### src/rtl/mem_wb_stage.sv
`default_nettype none
// ============================================================================
//  Module   : mem_wb_stage
//  Purpose  : MEM/WB pipeline register and write-back stage. Latches the
//             MEM-stage result bundle, selects the write-back value (ALU
//             result, load data or link address), drives the register file
//             write port, provides a same-cycle write-through bypass for the
//             ID-stage operand reads and counts retired instructions.
//  Ports    : clk, rst (async, active-high)
//             in_*                 - MEM-stage result bundle
//             stall / flush        - hold / insert bubble (flush wins)
//             reg1/2_addr, data1/2 - ID read addresses and raw RF data
//             write_bus/addr/en    - register file write port
//             fwd_data1/2          - bypass-corrected ID operands
//             retired              - count of instructions leaving the stage
//  Revision : 1.0 - initial release
// ============================================================================
module mem_wb_stage #(
   parameter int word_len = 32,
   parameter int addr_len = 5,
   parameter int link_reg = 31
) (
   input  logic                clk,
   input  logic                rst,
   input  logic                in_valid,
   input  logic                in_reg_write,
   input  logic                in_mem_to_reg,
   input  logic                in_link,
   input  logic [word_len-1:0] in_alu_result,
   input  logic [word_len-1:0] in_mem_rdata,
   input  logic [word_len-1:0] in_pc_plus4,
   input  logic [addr_len-1:0] in_rd_addr,
   input  logic                stall,
   input  logic                flush,
   input  logic [addr_len-1:0] reg1_addr,
   input  logic [addr_len-1:0] reg2_addr,
   input  logic [word_len-1:0] data1,
   input  logic [word_len-1:0] data2,
   output logic [word_len-1:0] write_bus,
   output logic [addr_len-1:0] write_addr,
   output logic                write_en,
   output logic [word_len-1:0] fwd_data1,
   output logic [word_len-1:0] fwd_data2,
   output logic [31:0]         retired
);

   localparam logic [addr_len-1:0] c_link_addr = addr_len'(link_reg);
   localparam logic [addr_len-1:0] c_zero_addr = '0;

   logic                r_valid;
   logic                r_reg_write;
   logic                r_mem_to_reg;
   logic                r_link;
   logic [word_len-1:0] r_alu_result;
   logic [word_len-1:0] r_mem_rdata;
   logic [word_len-1:0] r_pc_plus4;
   logic [addr_len-1:0] r_rd_addr;
   logic [31:0]         r_retired;

   logic [word_len-1:0] w_write_bus;
   logic [addr_len-1:0] w_write_addr;
   logic                w_write_en;
   logic                w_leaving;

   // The held instruction leaves when the stage advances or is flushed; a
   // stalled instruction is therefore counted exactly once, on release.
   assign w_leaving = r_valid & (~stall | flush);

   always_ff @(posedge clk or posedge rst) begin
      if (rst) begin
         r_valid      <= 1'b0;
         r_reg_write  <= 1'b0;
         r_mem_to_reg <= 1'b0;
         r_link       <= 1'b0;
         r_alu_result <= '0;
         r_mem_rdata  <= '0;
         r_pc_plus4   <= '0;
         r_rd_addr    <= '0;
         r_retired    <= '0;
      end else begin
         if (w_leaving) begin
            r_retired <= r_retired + 32'd1;
         end
         if (flush) begin
            // Only the control bits matter for a bubble; data fields hold.
            r_valid     <= 1'b0;
            r_reg_write <= 1'b0;
         end else if (!stall) begin
            r_valid      <= in_valid;
            r_reg_write  <= in_reg_write;
            r_mem_to_reg <= in_mem_to_reg;
            r_link       <= in_link;
            r_alu_result <= in_alu_result;
            r_mem_rdata  <= in_mem_rdata;
            r_pc_plus4   <= in_pc_plus4;
            r_rd_addr    <= in_rd_addr;
         end
      end
   end

   // Write-back select: link overrides the load path and the destination.
   always_comb begin
      w_write_bus  = r_alu_result;
      w_write_addr = r_rd_addr;
      if (r_link) begin
         w_write_bus  = r_pc_plus4;
         w_write_addr = c_link_addr;
      end else if (r_mem_to_reg) begin
         w_write_bus  = r_mem_rdata;
      end
   end

   // Register 0 is hard-wired; suppressing its write also stops it from
   // ever being bypassed.
   assign w_write_en = r_valid & r_reg_write & (w_write_addr != c_zero_addr);

   always_comb begin
      fwd_data1 = data1;
      fwd_data2 = data2;
      if (w_write_en && (w_write_addr == reg1_addr)) begin
         fwd_data1 = w_write_bus;
      end
      if (w_write_en && (w_write_addr == reg2_addr)) begin
         fwd_data2 = w_write_bus;
      end
   end

   assign write_bus  = w_write_bus;
   assign write_addr = w_write_addr;
   assign write_en   = w_write_en;
   assign retired    = r_retired;

endmodule
`default_nettype wire

### config.mk
export PLATFORM = ihp-sg13g2
export DESIGN_NAME = mem_wb_stage
export DESIGN_NICKNAME = d
export VERILOG_FILES = /design/src/rtl/mem_wb_stage.sv
export SDC_FILE = /design/constraint.sdc
export NUM_CORES = 1
export LEC_CHECK = 0
export ABC_AREA = 1
export BUFFER_PORTS_ARGS = -buffer_cell sg13g2_buf_1
export CAP_MARGIN = 20
export CORE_MARGIN = 24
export CORE_UTILIZATION = 50
export DETAILED_ROUTE_END_ITERATION = 10
export GPL_TIMING_DRIVEN = 0
export PLACE_DENSITY = 0.83
export SLEW_MARGIN = 10
export SYNTH_ARGS = -nofsm -noshare
export SYNTH_HDL_FRONTEND = slang
export SYNTH_SLANG_ARGS = --single-unit
### constraint.sdc
create_clock -name clk -period 4.1 [get_ports clk]
set_input_delay 0.615 -clock clk [delete_from_list [all_inputs] [get_ports clk]]
set_output_delay 0.615 -clock clk [all_outputs]
set_load 0.01 [all_outputs]
==> results of run 1 <==
[metrics by stage]
step / instance area, um^2 / total power (W)
6_report: 16600 / 0.00420
5_1_grt: 16600 / 0.00434
4_1_cts: 16600 / 0.00421
3_5_place_dp: 15100 / 0.00255
3_3_place_gp: 14700 / 0.00254
2_1_floorplan: 12400 / 0.00234
[logic make-up (layout without fill, tap and decap cells)]
kind of cell | Yosys count | in the layout | synth area share (%)
DFF | 137 | 137 | 54.3
and+or+nand+nor | 135 | 135 | 9.26
muxes | 132 | 132 | 19.4
AOI/OAI and AO/OA | 107 | 107 | 8.33
buffers and inverters | 94 | 525 | 4.74
xor gates and xnor gates | 34 | 34 | 3.99
[final timing paths]
check | slack (ns) | to | cells past startpoint
setup / recovery | 1.07 | fwd_data1[30] | 11
hold / removal | 0.29 | retired[15]$_DFFE_PP0P_ | 1
hold reg to reg | 0.29 | retired[15]$_DFFE_PP0P_ | 1
setup reg to reg | 2.46 | retired[25]$_DFFE_PP0P_ | 11
min in group asynchronous | 0.67 | r_pc_plus4[9]$_DFFE_PP0P_ | 3
max in group asynchronous | 2.58 | r_mem_rdata[20]$_DFFE_PP0P_ | 6
[power by group]
| part | switching (W) | total (W) | internal (W) |
|---|---|---|---|
| combinational | 0.000286 | 0.000502 | 0.000216 |
| sequential | 0.0000584 | 0.00205 | 0.00199 |
| clock | 0.000493 | 0.00165 | 0.00116 |
[Yosys cell counts]
| master | number | share of area, % |
|---|---|---|
| inv_1 | 57 | 2.5 |
| nand2_2 | 3 | 0.26 |
| and3_1 | 1 | 0.10 |
| nand2b_2 | 2 | 0.23 |
| nor4_2 | 1 | 0.18 |
| buf_1 | 33 | 1.9 |
| nor3_2 | 5 | 0.66 |
| nand4_1 | 3 | 0.26 |
| o21ai_1 | 39 | 2.9 |
| a22oi_1 | 33 | 2.9 |
| nand2b_1 | 1 | 0.073 |
| nand2_1 | 83 | 4.9 |
| dfrbpq_1 | 137 | 54 |
| xnor2_1 | 20 | 2.3 |
| nor3_1 | 1 | 0.073 |
| nor4_1 | 1 | 0.088 |
| nor2_1 | 11 | 0.65 |
| xor2_1 | 14 | 1.6 |
| mux2_1 | 132 | 19 |
| nor2b_2 | 2 | 0.21 |
| buf_2 | 4 | 0.29 |
| nand3_1 | 8 | 0.59 |
| nor2_2 | 2 | 0.18 |
| nand3b_1 | 1 | 0.10 |
| a21oi_1 | 35 | 2.6 |
| nor2b_1 | 10 | 0.73 |
[metal layers]
| layer | vias up | share of wire, % |
|---|---|---|
| Metal5 | - | 0.017 |
| Metal4 | 2 | 3.4 |
| Metal3 | 149 | 44 |
| Metal2 | 2837 | 53 |
| Metal1 | 3144 | - |
[cell type report]
type / instances / area, um^2
Buffer: 37 / 276
Clock inverter: 9 / 49.0
Sequential cell: 137 / 6710
Inverter: 57 / 310
Clock buffer: 49 / 1500
Fill cell: 1059 / 7110
Timing Repair Buffer: 373 / 2710
Multi-Input combinational cell: 408 / 5060
==> results.sh, run 1 <==
export IMPL_mostFrequentLayoutCell="buf_1"
export IMPL_unrepaired_setup_endpoints_after_global_routing="no"
export IMPL_synth_fp_nets=822
export IMPL_avgRoutedWirePerCell_um=33.4
export IMPL_grt_pass1_wl_mm=52.1
export IMPL_cts_resizes=0
export IMPL_clkSlewWorstSetupHoldPaths_ns=0.02
export IMPL_worstReg2RegStart="retired[3]$_DFFE_PP0P_"
export IMPL_synth_yosys_seq_area_share_pct=54.3
export IMPL_wl_mm=35.8
export IMPL_numCtsBuffers=49
export IMPL_cp_end_kind="output port"
export IMPL_crit_chain="buf_2, nor2_1, nand4_1, nand3_1, inv_1, nand3b_1, nor4_2, buf_2, buf_1, mux2_1, buf_1"
export IMPL_drt_vias_per_instance=5.73
export IMPL_post_route_period_util_pct=73.9
export IMPL_synth_yosys_warnings=1
export IMPL_critical_path_peak_fanout=8
export IMPL_longest_individual_stage_delay_on_the_worst_path_ns=0.48
export IMPL_total_routing_resource_utilization_after_global_routing_pct=11.2
export IMPL_num_io_pins=317
export IMPL_final_util_pct=70.0
export IMPL_grt_max_degree=17
export IMPL_slowest_stage="nor4_2"
export IMPL_hold_buffers=0
export IMPL_clk_insertion_delay_late_ns=0.36
export IMPL_timing_slew_headroom_pct=76.3
export IMPL_violation_count_after_the_first_detailed_route_iteration=332
export IMPL_areaGrowthSynthToFinish_pct=34.5
export IMPL_dieArea_um2=42100
export IMPL_worst_slew_pin_transition_ns=0.594
export IMPL_die_width_um=205
export IMPL_ys_seq_elements=137
export IMPL_final_critical_period_ns=3.03
export IMPL_p_leak_nw=571
export IMPL_grt_metal4_usage_pct=0.471
export IMPL_core_region_area_um2=23700
export IMPL_hold_slack_ns=0.287
export IMPL_postSynthCellCount=639
export IMPL_final_max_slew_violation_count=0
export IMPL_finalNonFillerCells=1070
export IMPL_die_y_um=205
export IMPL_worst_endpoint_arrival_ns=2.41
export IMPL_drcViolationCount=0
export IMPL_metal2Wirelength_mm=19.0
export IMPL_post_synth_num_cell_types=26
export IMPL_ant_nets=0
export IMPL_timing_setup_tns_ns=0
export IMPL_pins_over_their_fanout_limit=1
export IMPL_tritoncts_num_sinks=137
export IMPL_commonest_cells_after_routing_fill_and_taps_aside="406 x buf_1, 137 x dfrbpq_1, 132 x mux2_1"
export IMPL_post_dp_hpwl_mm=29.6
export IMPL_critical_path_startpoint="r_link$_DFFE_PP0P_"
export IMPL_groute_layer_metal2_usage_pct=28.0
export IMPL_grt_busiest_layer="Metal2"
export IMPL_via_count=6132
export IMPL_achievable_frequency_ghz=0.330
export IMPL_num_tapcells=0
export IMPL_cap_violations=0
export IMPL_initial_core_util_pct=52.1
export IMPL_metal4RoutedLength_mm=1.22
export IMPL_dr_pass1_iters=7
export IMPL_ir_worst_vdd_uv=5840
export IMPL_cell_family_contributing_the_most_delay_on_the_critical_path="simple AND/OR/NAND/NOR gates"
export IMPL_min_path_type="reg2reg"
export IMPL_run_status="finished, violations left"
export IMPL_antenna_cells=0
export IMPL_grt_use_metal3_pct=17.4
export IMPL_cts_max_path_buffers=3
export IMPL_timing_hold_violations_final=0
export IMPL_synth_area_um2=12400
export IMPL_path_class="reg2out"
export IMPL_globalRouteOverflowTotal=0
export IMPL_place_congestion=0.625
export IMPL_placementRows=40
export IMPL_cts_setup_buffers=0
export IMPL_timing_critical_path_from_type="flop"
export IMPL_critical_path_buffer_and_inverter_count=5
export IMPL_vias_in_the_first_global_route=6549
export IMPL_clock_root_buffer="buf_8"
export IMPL_fin_ws_ns=1.07
export IMPL_grt_antenna_before_repair=0
export IMPL_post_route_cells_drive_above_1_share_pct=6.36
export IMPL_critical_path_required_ns=3.48
export IMPL_numPortBuffers=316
export IMPL_nNetsFinal=1246
export IMPL_post_synth_cell_area_avg_um2=19.3
export IMPL_violated_checks="max-fanout violations"
export IMPL_dpl_cell_count=1012
export IMPL_tritoncts_clock_tree="done"
export IMPL_clock_skew_ns=0.00289
export IMPL_pwr_density_cell_nw_per_um2=253
export IMPL_finalSetupViolCount=0
export IMPL_preCtsSetupSlack_ns=1.28
export IMPL_metal3_length_mm=15.6
export IMPL_holdCritStartpoint="retired[15]$_DFFE_PP0P_"
export IMPL_cts_htree_levels=5
Note: power is estimated with default switching activity, not from simulation.
==> run 2: changes to the inputs <==
Settings changed: CORE_UTILIZATION 50 to 45, PLACE_DENSITY 0.83 to 0.79.
Clock period 4.1 ns to 2.54 ns, I/O delays scaled along.
==> run 2 against run 1 <==
The run still ends with max-fanout violations unresolved. First-iteration DRC count down 3.3%. Clock-buffer cell count unchanged. Routed wire length decreased by 1.8%. Worst setup slack worse by 0.95 ns. Clock skew grew 0.0013 ns. Via count down 2.1%. Hold slack got worse by 0.11 ns. Combinational power is 60% higher. Power grew 61%. Critical endpoint is now fwd_data2[2].
==> results.sh, run 2 (synthesis gave the netlist of run 1 again) <==
export IMPL_netSwitchingFraction_pct=19.5
export IMPL_fillerInstances=1345
export IMPL_violated_checks="max-fanout violations"
export IMPL_worst_slew_pin_transition_ns=0.319
export IMPL_timing_slew_headroom_pct=87.3
export IMPL_num_io_pins=317
export IMPL_critical_path_peak_fanout=8
export IMPL_dpl_cell_count=1013
export IMPL_worst_endpoint_arrival_ns=2.03
export IMPL_slowest_stage="buf_2"
export IMPL_finalSetupViolCount=0
export IMPL_pins_over_their_fanout_limit=1
export IMPL_cp_end_kind="output port"
export IMPL_seq_power_share_pct=48.9
export IMPL_die_width_um=214
export IMPL_final_max_slew_violation_count=0
export IMPL_globalRouteOverflowTotal=0
export IMPL_wl_mm=35.1
export IMPL_violation_count_after_the_first_detailed_route_iteration=321
export IMPL_cts_max_path_buffers=3
export IMPL_dr_pass1_iters=4
export IMPL_place_congestion=0.641
export IMPL_share_comb_of_total_power_pct=11.9
export IMPL_grt_antenna_before_repair=0
export IMPL_total_routing_resource_utilization_after_global_routing_pct=10.0
export IMPL_metal2Wirelength_mm=18.2
export IMPL_timing_critical_path_from_type="flop"
export IMPL_run_status="finished, violations left"
export IMPL_path_class="reg2out"
export IMPL_finalNonFillerCells=1075
export IMPL_cts_htree_levels=5
export IMPL_ir_worst_vdd_uv=8240
export IMPL_numPortBuffers=316
export IMPL_die_y_um=214
export IMPL_pwr_density_cell_nw_per_um2=404
export IMPL_longest_individual_stage_delay_on_the_worst_path_ns=0.19
export IMPL_clk_insertion_delay_late_ns=0.36
export IMPL_areaGrowthSynthToFinish_pct=35.2
export IMPL_unrepaired_setup_endpoints_after_global_routing="yes"
export IMPL_switchingPower_w=0.00132
export IMPL_nNetsFinal=1251
export IMPL_clkSlewWorstSetupHoldPaths_ns=0.03
export IMPL_critical_path_required_ns=2.16
export IMPL_post_route_period_util_pct=95.1
export IMPL_fin_ws_ns=0.124
export IMPL_drt_vias_per_instance=5.58
export IMPL_core_region_area_um2=26900
export IMPL_tritoncts_clock_tree="done"
export IMPL_multi_input_combinational_cell_area_um2=5060
export IMPL_final_critical_period_ns=2.42
export IMPL_seq_area_um2=6710
export IMPL_metal4RoutedLength_mm=1.13
export IMPL_post_route_cells_drive_above_1_share_pct=7.16
export IMPL_drcViolationCount=0
export IMPL_antenna_cells=0
export IMPL_vias_in_the_first_global_route=6466
export IMPL_p_leak_nw=759
export IMPL_cell_family_contributing_the_most_delay_on_the_critical_path="buffers and inverters"
export IMPL_num_tapcells=0
export IMPL_numCtsBuffers=49
export IMPL_dieArea_um2=45700
export IMPL_achievable_frequency_ghz=0.414
export IMPL_mostFrequentLayoutCell="buf_1"
export IMPL_critical_path_buffer_and_inverter_count=5
export IMPL_internal_power_w=0.00543
export IMPL_commonest_cells_after_routing_fill_and_taps_aside="403 x buf_1, 137 x dfrbpq_1, 132 x mux2_1"
export IMPL_timing_setup_tns_ns=0
export IMPL_clock_power_share_pct=39.2
export IMPL_clock_skew_ns=0.00417
export IMPL_preCtsSetupSlack_ns=-0.0143
export IMPL_avgRoutedWirePerCell_um=32.7
export IMPL_tritoncts_num_sinks=137
export IMPL_min_path_type="in2reg"
export IMPL_placementRows=43
export IMPL_timing_hold_violations_final=0
export IMPL_grt_pass1_wl_mm=50.0
export IMPL_clock_root_buffer="buf_8"
export IMPL_ant_nets=0
export IMPL_initial_core_util_pct=45.9
export IMPL_cap_violations=0
export IMPL_crit_chain="buf_2, nor2_1, xor2_1, nand4_1, nor3_2, buf_8, buf_1, buf_2, mux2_1, buf_1"
export IMPL_via_count=6003
export IMPL_post_dp_hpwl_mm=29.5
export IMPL_metal3_length_mm=15.8
export IMPL_hold_buffers=0
export IMPL_grt_max_degree=17
run 2: worst paths after layout:
kind / end / start / depth (start not counted) / slack, ns
worst max-delay path: fwd_data2[2] / r_link$_DFFE_PP0P_ / 10 / 0.12
worst min-delay path: r_pc_plus4[2]$_DFFE_PP0P_ / in_pc_plus4[2] / 3 / 0.18
worst max register to register: retired[31]$_DFFE_PP0P_ / retired[10]$_DFFE_PP0P_ / 8 / 0.88
worst min register to register: retired[17]$_DFFE_PP0P_ / retired[17]$_DFFE_PP0P_ / 1 / 0.28
max in group asynchronous: retired[21]$_DFFE_PP0P_ / rst / 6 / 1.41
min in group asynchronous: r_pc_plus4[17]$_DFFE_PP0P_ / rst / 3 / 0.45
run 2: power groups by stage:
stage               sequential [W]  clock, W  combinational, W
finish                     0.00330   0.00265          0.000801
global route               0.00332   0.00277          0.000882
CTS                        0.00330   0.00266          0.000808
detailed placement         0.00332         0          0.000801
global placement           0.00332         0          0.000755
floorplan                  0.00330         0          0.000458
run 2: final cells by class:
type	count	share of cell area [%]
clock inverters	9	0.293
flip-flops and latches	137	40.2
repair buffers	378	16.7
multi-input cells	408	30.3
inverters	57	1.87
plain buffers	37	1.65
clock buffers	49	9.00
run 2: per-layer routing:
layer	track usage (%)	share of wire [%]
Metal2	24.3	52
Metal3	16.2	45
Metal4	0.468	3.2
Metal5	0	0
run 2: timing repair:
action                                  CTS  global route
endpoints found under the setup margin   54            48
setup buffers                             4             0
gates resized for setup                   0             7
hold endpoints to repair                  0             0
pin swaps                                 2             0
run 2: through the flow:
step	total power [W]	utilization, %	cell area, um^2	hold WS (ns)
floorplan	0.00376	-	12400	0.277
global placement	0.00407	54.5	14700	0.278
detailed placement	0.00412	56.0	15100	0.285
CTS	0.00677	62.0	16700	0.155
global route	0.00697	62.1	16700	0.150
finish	0.00675	62.1	16700	0.176
run 2: tightest hold or removal path, cell delays in order:
cell,delay (ns)
buf_1,0.05
nand2_1,0.04
o21ai_1,0.04
==> run 3: changes to the inputs <==
Settings changed: CELL_PAD_IN_SITES_DETAIL_PLACEMENT set to 0, CELL_PAD_IN_SITES_GLOBAL_PLACEMENT set to 2, CORE_UTILIZATION 45 to 29, HOLD_SLACK_MARGIN set to 0.1, TNS_END_PERCENT set to 100.
==> run 3 against run 2 <==
The flow still finishes with violations (max-fanout violations). Register-to-register slack got worse by 0.03 ns. Clock power barely moved. First-iteration DRC count fell by 24%. Die area rose by 42%. Sequential power barely moved. Routed wire length rose by 9.9%. Critical path depth rose by 1. Global-route usage fell by 2.3 points. Critical endpoint is now fwd_data2[9]. Flip-flop and latch count did not move. Highest routed layer unchanged. Final area rose by 0.36%. Final cell count rose by 0.19%.
==> results.sh, run 3 (synthesis gave the netlist of run 1 again) <==
export IMPL_crit_chain="buf_4, nor2_1, xor2_1, nand4_1, nor3_2, buf_8, buf_2, buf_1, buf_2, mux2_1, buf_1"
export IMPL_preCtsSetupSlack_ns=-0.146
export IMPL_critical_path_peak_fanout=8
export IMPL_violation_count_after_the_first_detailed_route_iteration=244
export IMPL_clkSlewWorstSetupHoldPaths_ns=0.02
export IMPL_tritoncts_num_sinks=137
export IMPL_cts_max_path_buffers=3
export IMPL_achievable_frequency_ghz=0.420
export IMPL_timing_critical_path_from_type="flop"
export IMPL_num_tapcells=0
export IMPL_pins_over_their_fanout_limit=1
export IMPL_mostFrequentLayoutCell="buf_1"
export IMPL_hold_slack_ns=0.176
export IMPL_die_y_um=254
export IMPL_fin_ws_ns=0.162
export IMPL_num_io_pins=317
export IMPL_final_critical_period_ns=2.38
export IMPL_clock_skew_ns=0.00463
export IMPL_placementRows=53
export IMPL_worst_endpoint_arrival_ns=2.00
export IMPL_timing_slew_headroom_pct=86.6
export IMPL_path_class="reg2out"
export IMPL_hold_buffers=0
export IMPL_rrSetupSlack_ns=0.85
export IMPL_cts_htree_levels=5
export IMPL_grt_antenna_before_repair=0
export IMPL_finalSetupViolCount=0
export IMPL_critical_path_required_ns=2.16
export IMPL_via_count=5934
export IMPL_place_congestion=0.608
export IMPL_avgRoutedWirePerCell_um=35.8
export IMPL_post_route_period_util_pct=93.6
export IMPL_dr_pass1_iters=4
export IMPL_antenna_cells=0
export IMPL_globalRouteOverflowTotal=0
export IMPL_numCtsBuffers=49
export IMPL_cap_violations=0
export IMPL_pwr_density_cell_nw_per_um2=405
export IMPL_tritoncts_clock_tree="done"
export IMPL_ir_worst_vdd_uv=8680
export IMPL_drcViolationCount=0
export IMPL_commonest_cells_after_routing_fill_and_taps_aside="402 x buf_1, 137 x dfrbpq_1, 132 x mux2_1"
export IMPL_wl_mm=38.6
export IMPL_slowest_stage="mux2_1"
export IMPL_cp_end_kind="output port"
export IMPL_die_width_um=254
export IMPL_grt_pass1_wl_mm=54.1
export IMPL_dieArea_um2=64700
export IMPL_metal3_length_mm=18.6
export IMPL_drt_vias_per_instance=5.51
export IMPL_run_status="finished, violations left"
export IMPL_initial_core_util_pct=29.9
export IMPL_clock_root_buffer="buf_8"
export IMPL_core_region_area_um2=41400
export IMPL_final_max_slew_violation_count=0
export IMPL_post_route_cells_drive_above_1_share_pct=7.80
export IMPL_p_leak_nw=1630
export IMPL_total_routing_resource_utilization_after_global_routing_pct=7.72
export IMPL_post_dp_hpwl_mm=32.3
export IMPL_nNetsFinal=1253
export IMPL_metal4RoutedLength_um=251
export IMPL_grt_max_degree=17
export IMPL_maxUsedRoutingLayer="Metal4"
export IMPL_violated_checks="max-fanout violations"
export IMPL_timing_hold_violations_final=0
export IMPL_final_util_pct=40.6
export IMPL_min_path_type="in2reg"
export IMPL_timing_setup_tns_ns=0
export IMPL_areaGrowthSynthToFinish_pct=35.7
export IMPL_report_power_total_w=0.00678
export IMPL_metal2Wirelength_mm=19.7
export IMPL_numPortBuffers=316
export IMPL_ant_nets=0
export IMPL_vias_in_the_first_global_route=6576
export IMPL_clk_insertion_delay_late_ns=0.36
export IMPL_longest_individual_stage_delay_on_the_worst_path_ns=0.19
export IMPL_worst_slew_pin_transition_ns=0.337
[run 3: through the flow]
stage,cells,instance area (um^2)
6_report,1077,16800
5_1_grt,1077,16800
4_1_cts,1076,16700
3_5_place_dp,1013,15100
3_3_place_gp,955,14700
2_1_floorplan,639,12400
[run 3: worst paths after layout]
path,start,endpoint,cells after the start
min in group asynchronous,rst,retired[8]$_DFFE_PP0P_,4
min,in_pc_plus4[7],r_pc_plus4[7]$_DFFE_PP0P_,3
max,r_link$_DFFE_PP0P_,fwd_data2[9],11
max reg2reg,retired[12]$_DFFE_PP0P_,retired[31]$_DFFE_PP0P_,8
max in group asynchronous,rst,r_alu_result[18]$_DFFE_PP0P_,6
min reg2reg,retired[17]$_DFFE_PP0P_,retired[17]$_DFFE_PP0P_,1
[run 3: worst max-delay path: cells and delay by family (launching register included)]
kind	cells	cell delay, ns
xor gates and xnor gates	1	0.15
and+or+nand+nor	3	0.44
DFF	1	0.16
muxes	1	0.19
buffers and inverters	6	0.70
[run 3: layout make-up]
type	instances	area [um^2]
clock buffer	49	1500
clock inverter	9	49.0
multi-input combinational	408	5080
sequential	137	6710
inverter	57	312
timing repair buffer	380	2830
buffer	37	281
fill	2596	24600
[run 3: where the power goes]
| part | total [W] | internal [W] | switching [W] |
|---|---|---|---|
| sequential | 0.00329 | 0.00321 | 0.0000881 |
| combinational | 0.000821 | 0.000351 | 0.000469 |
| clock | 0.00267 | 0.00187 | 0.000793 |
[run 3: timing repair]
| item | 4_1_cts | 5_1_grt |
|---|---|---|
| endpoints found under the setup margin | 57 | 48 |
| resized for setup | 6 | 9 |
| gates cloned | 0 | 0 |
| setup buffers | 5 | 1 |
| pin swaps | 2 | 1 |
[run 3: metal layers]
metal   up-vias  track usage, %
Metal5        -               0
Metal1     3154               -
Metal3       39            13.5
Metal4        0               0
Metal2     2741            17.7
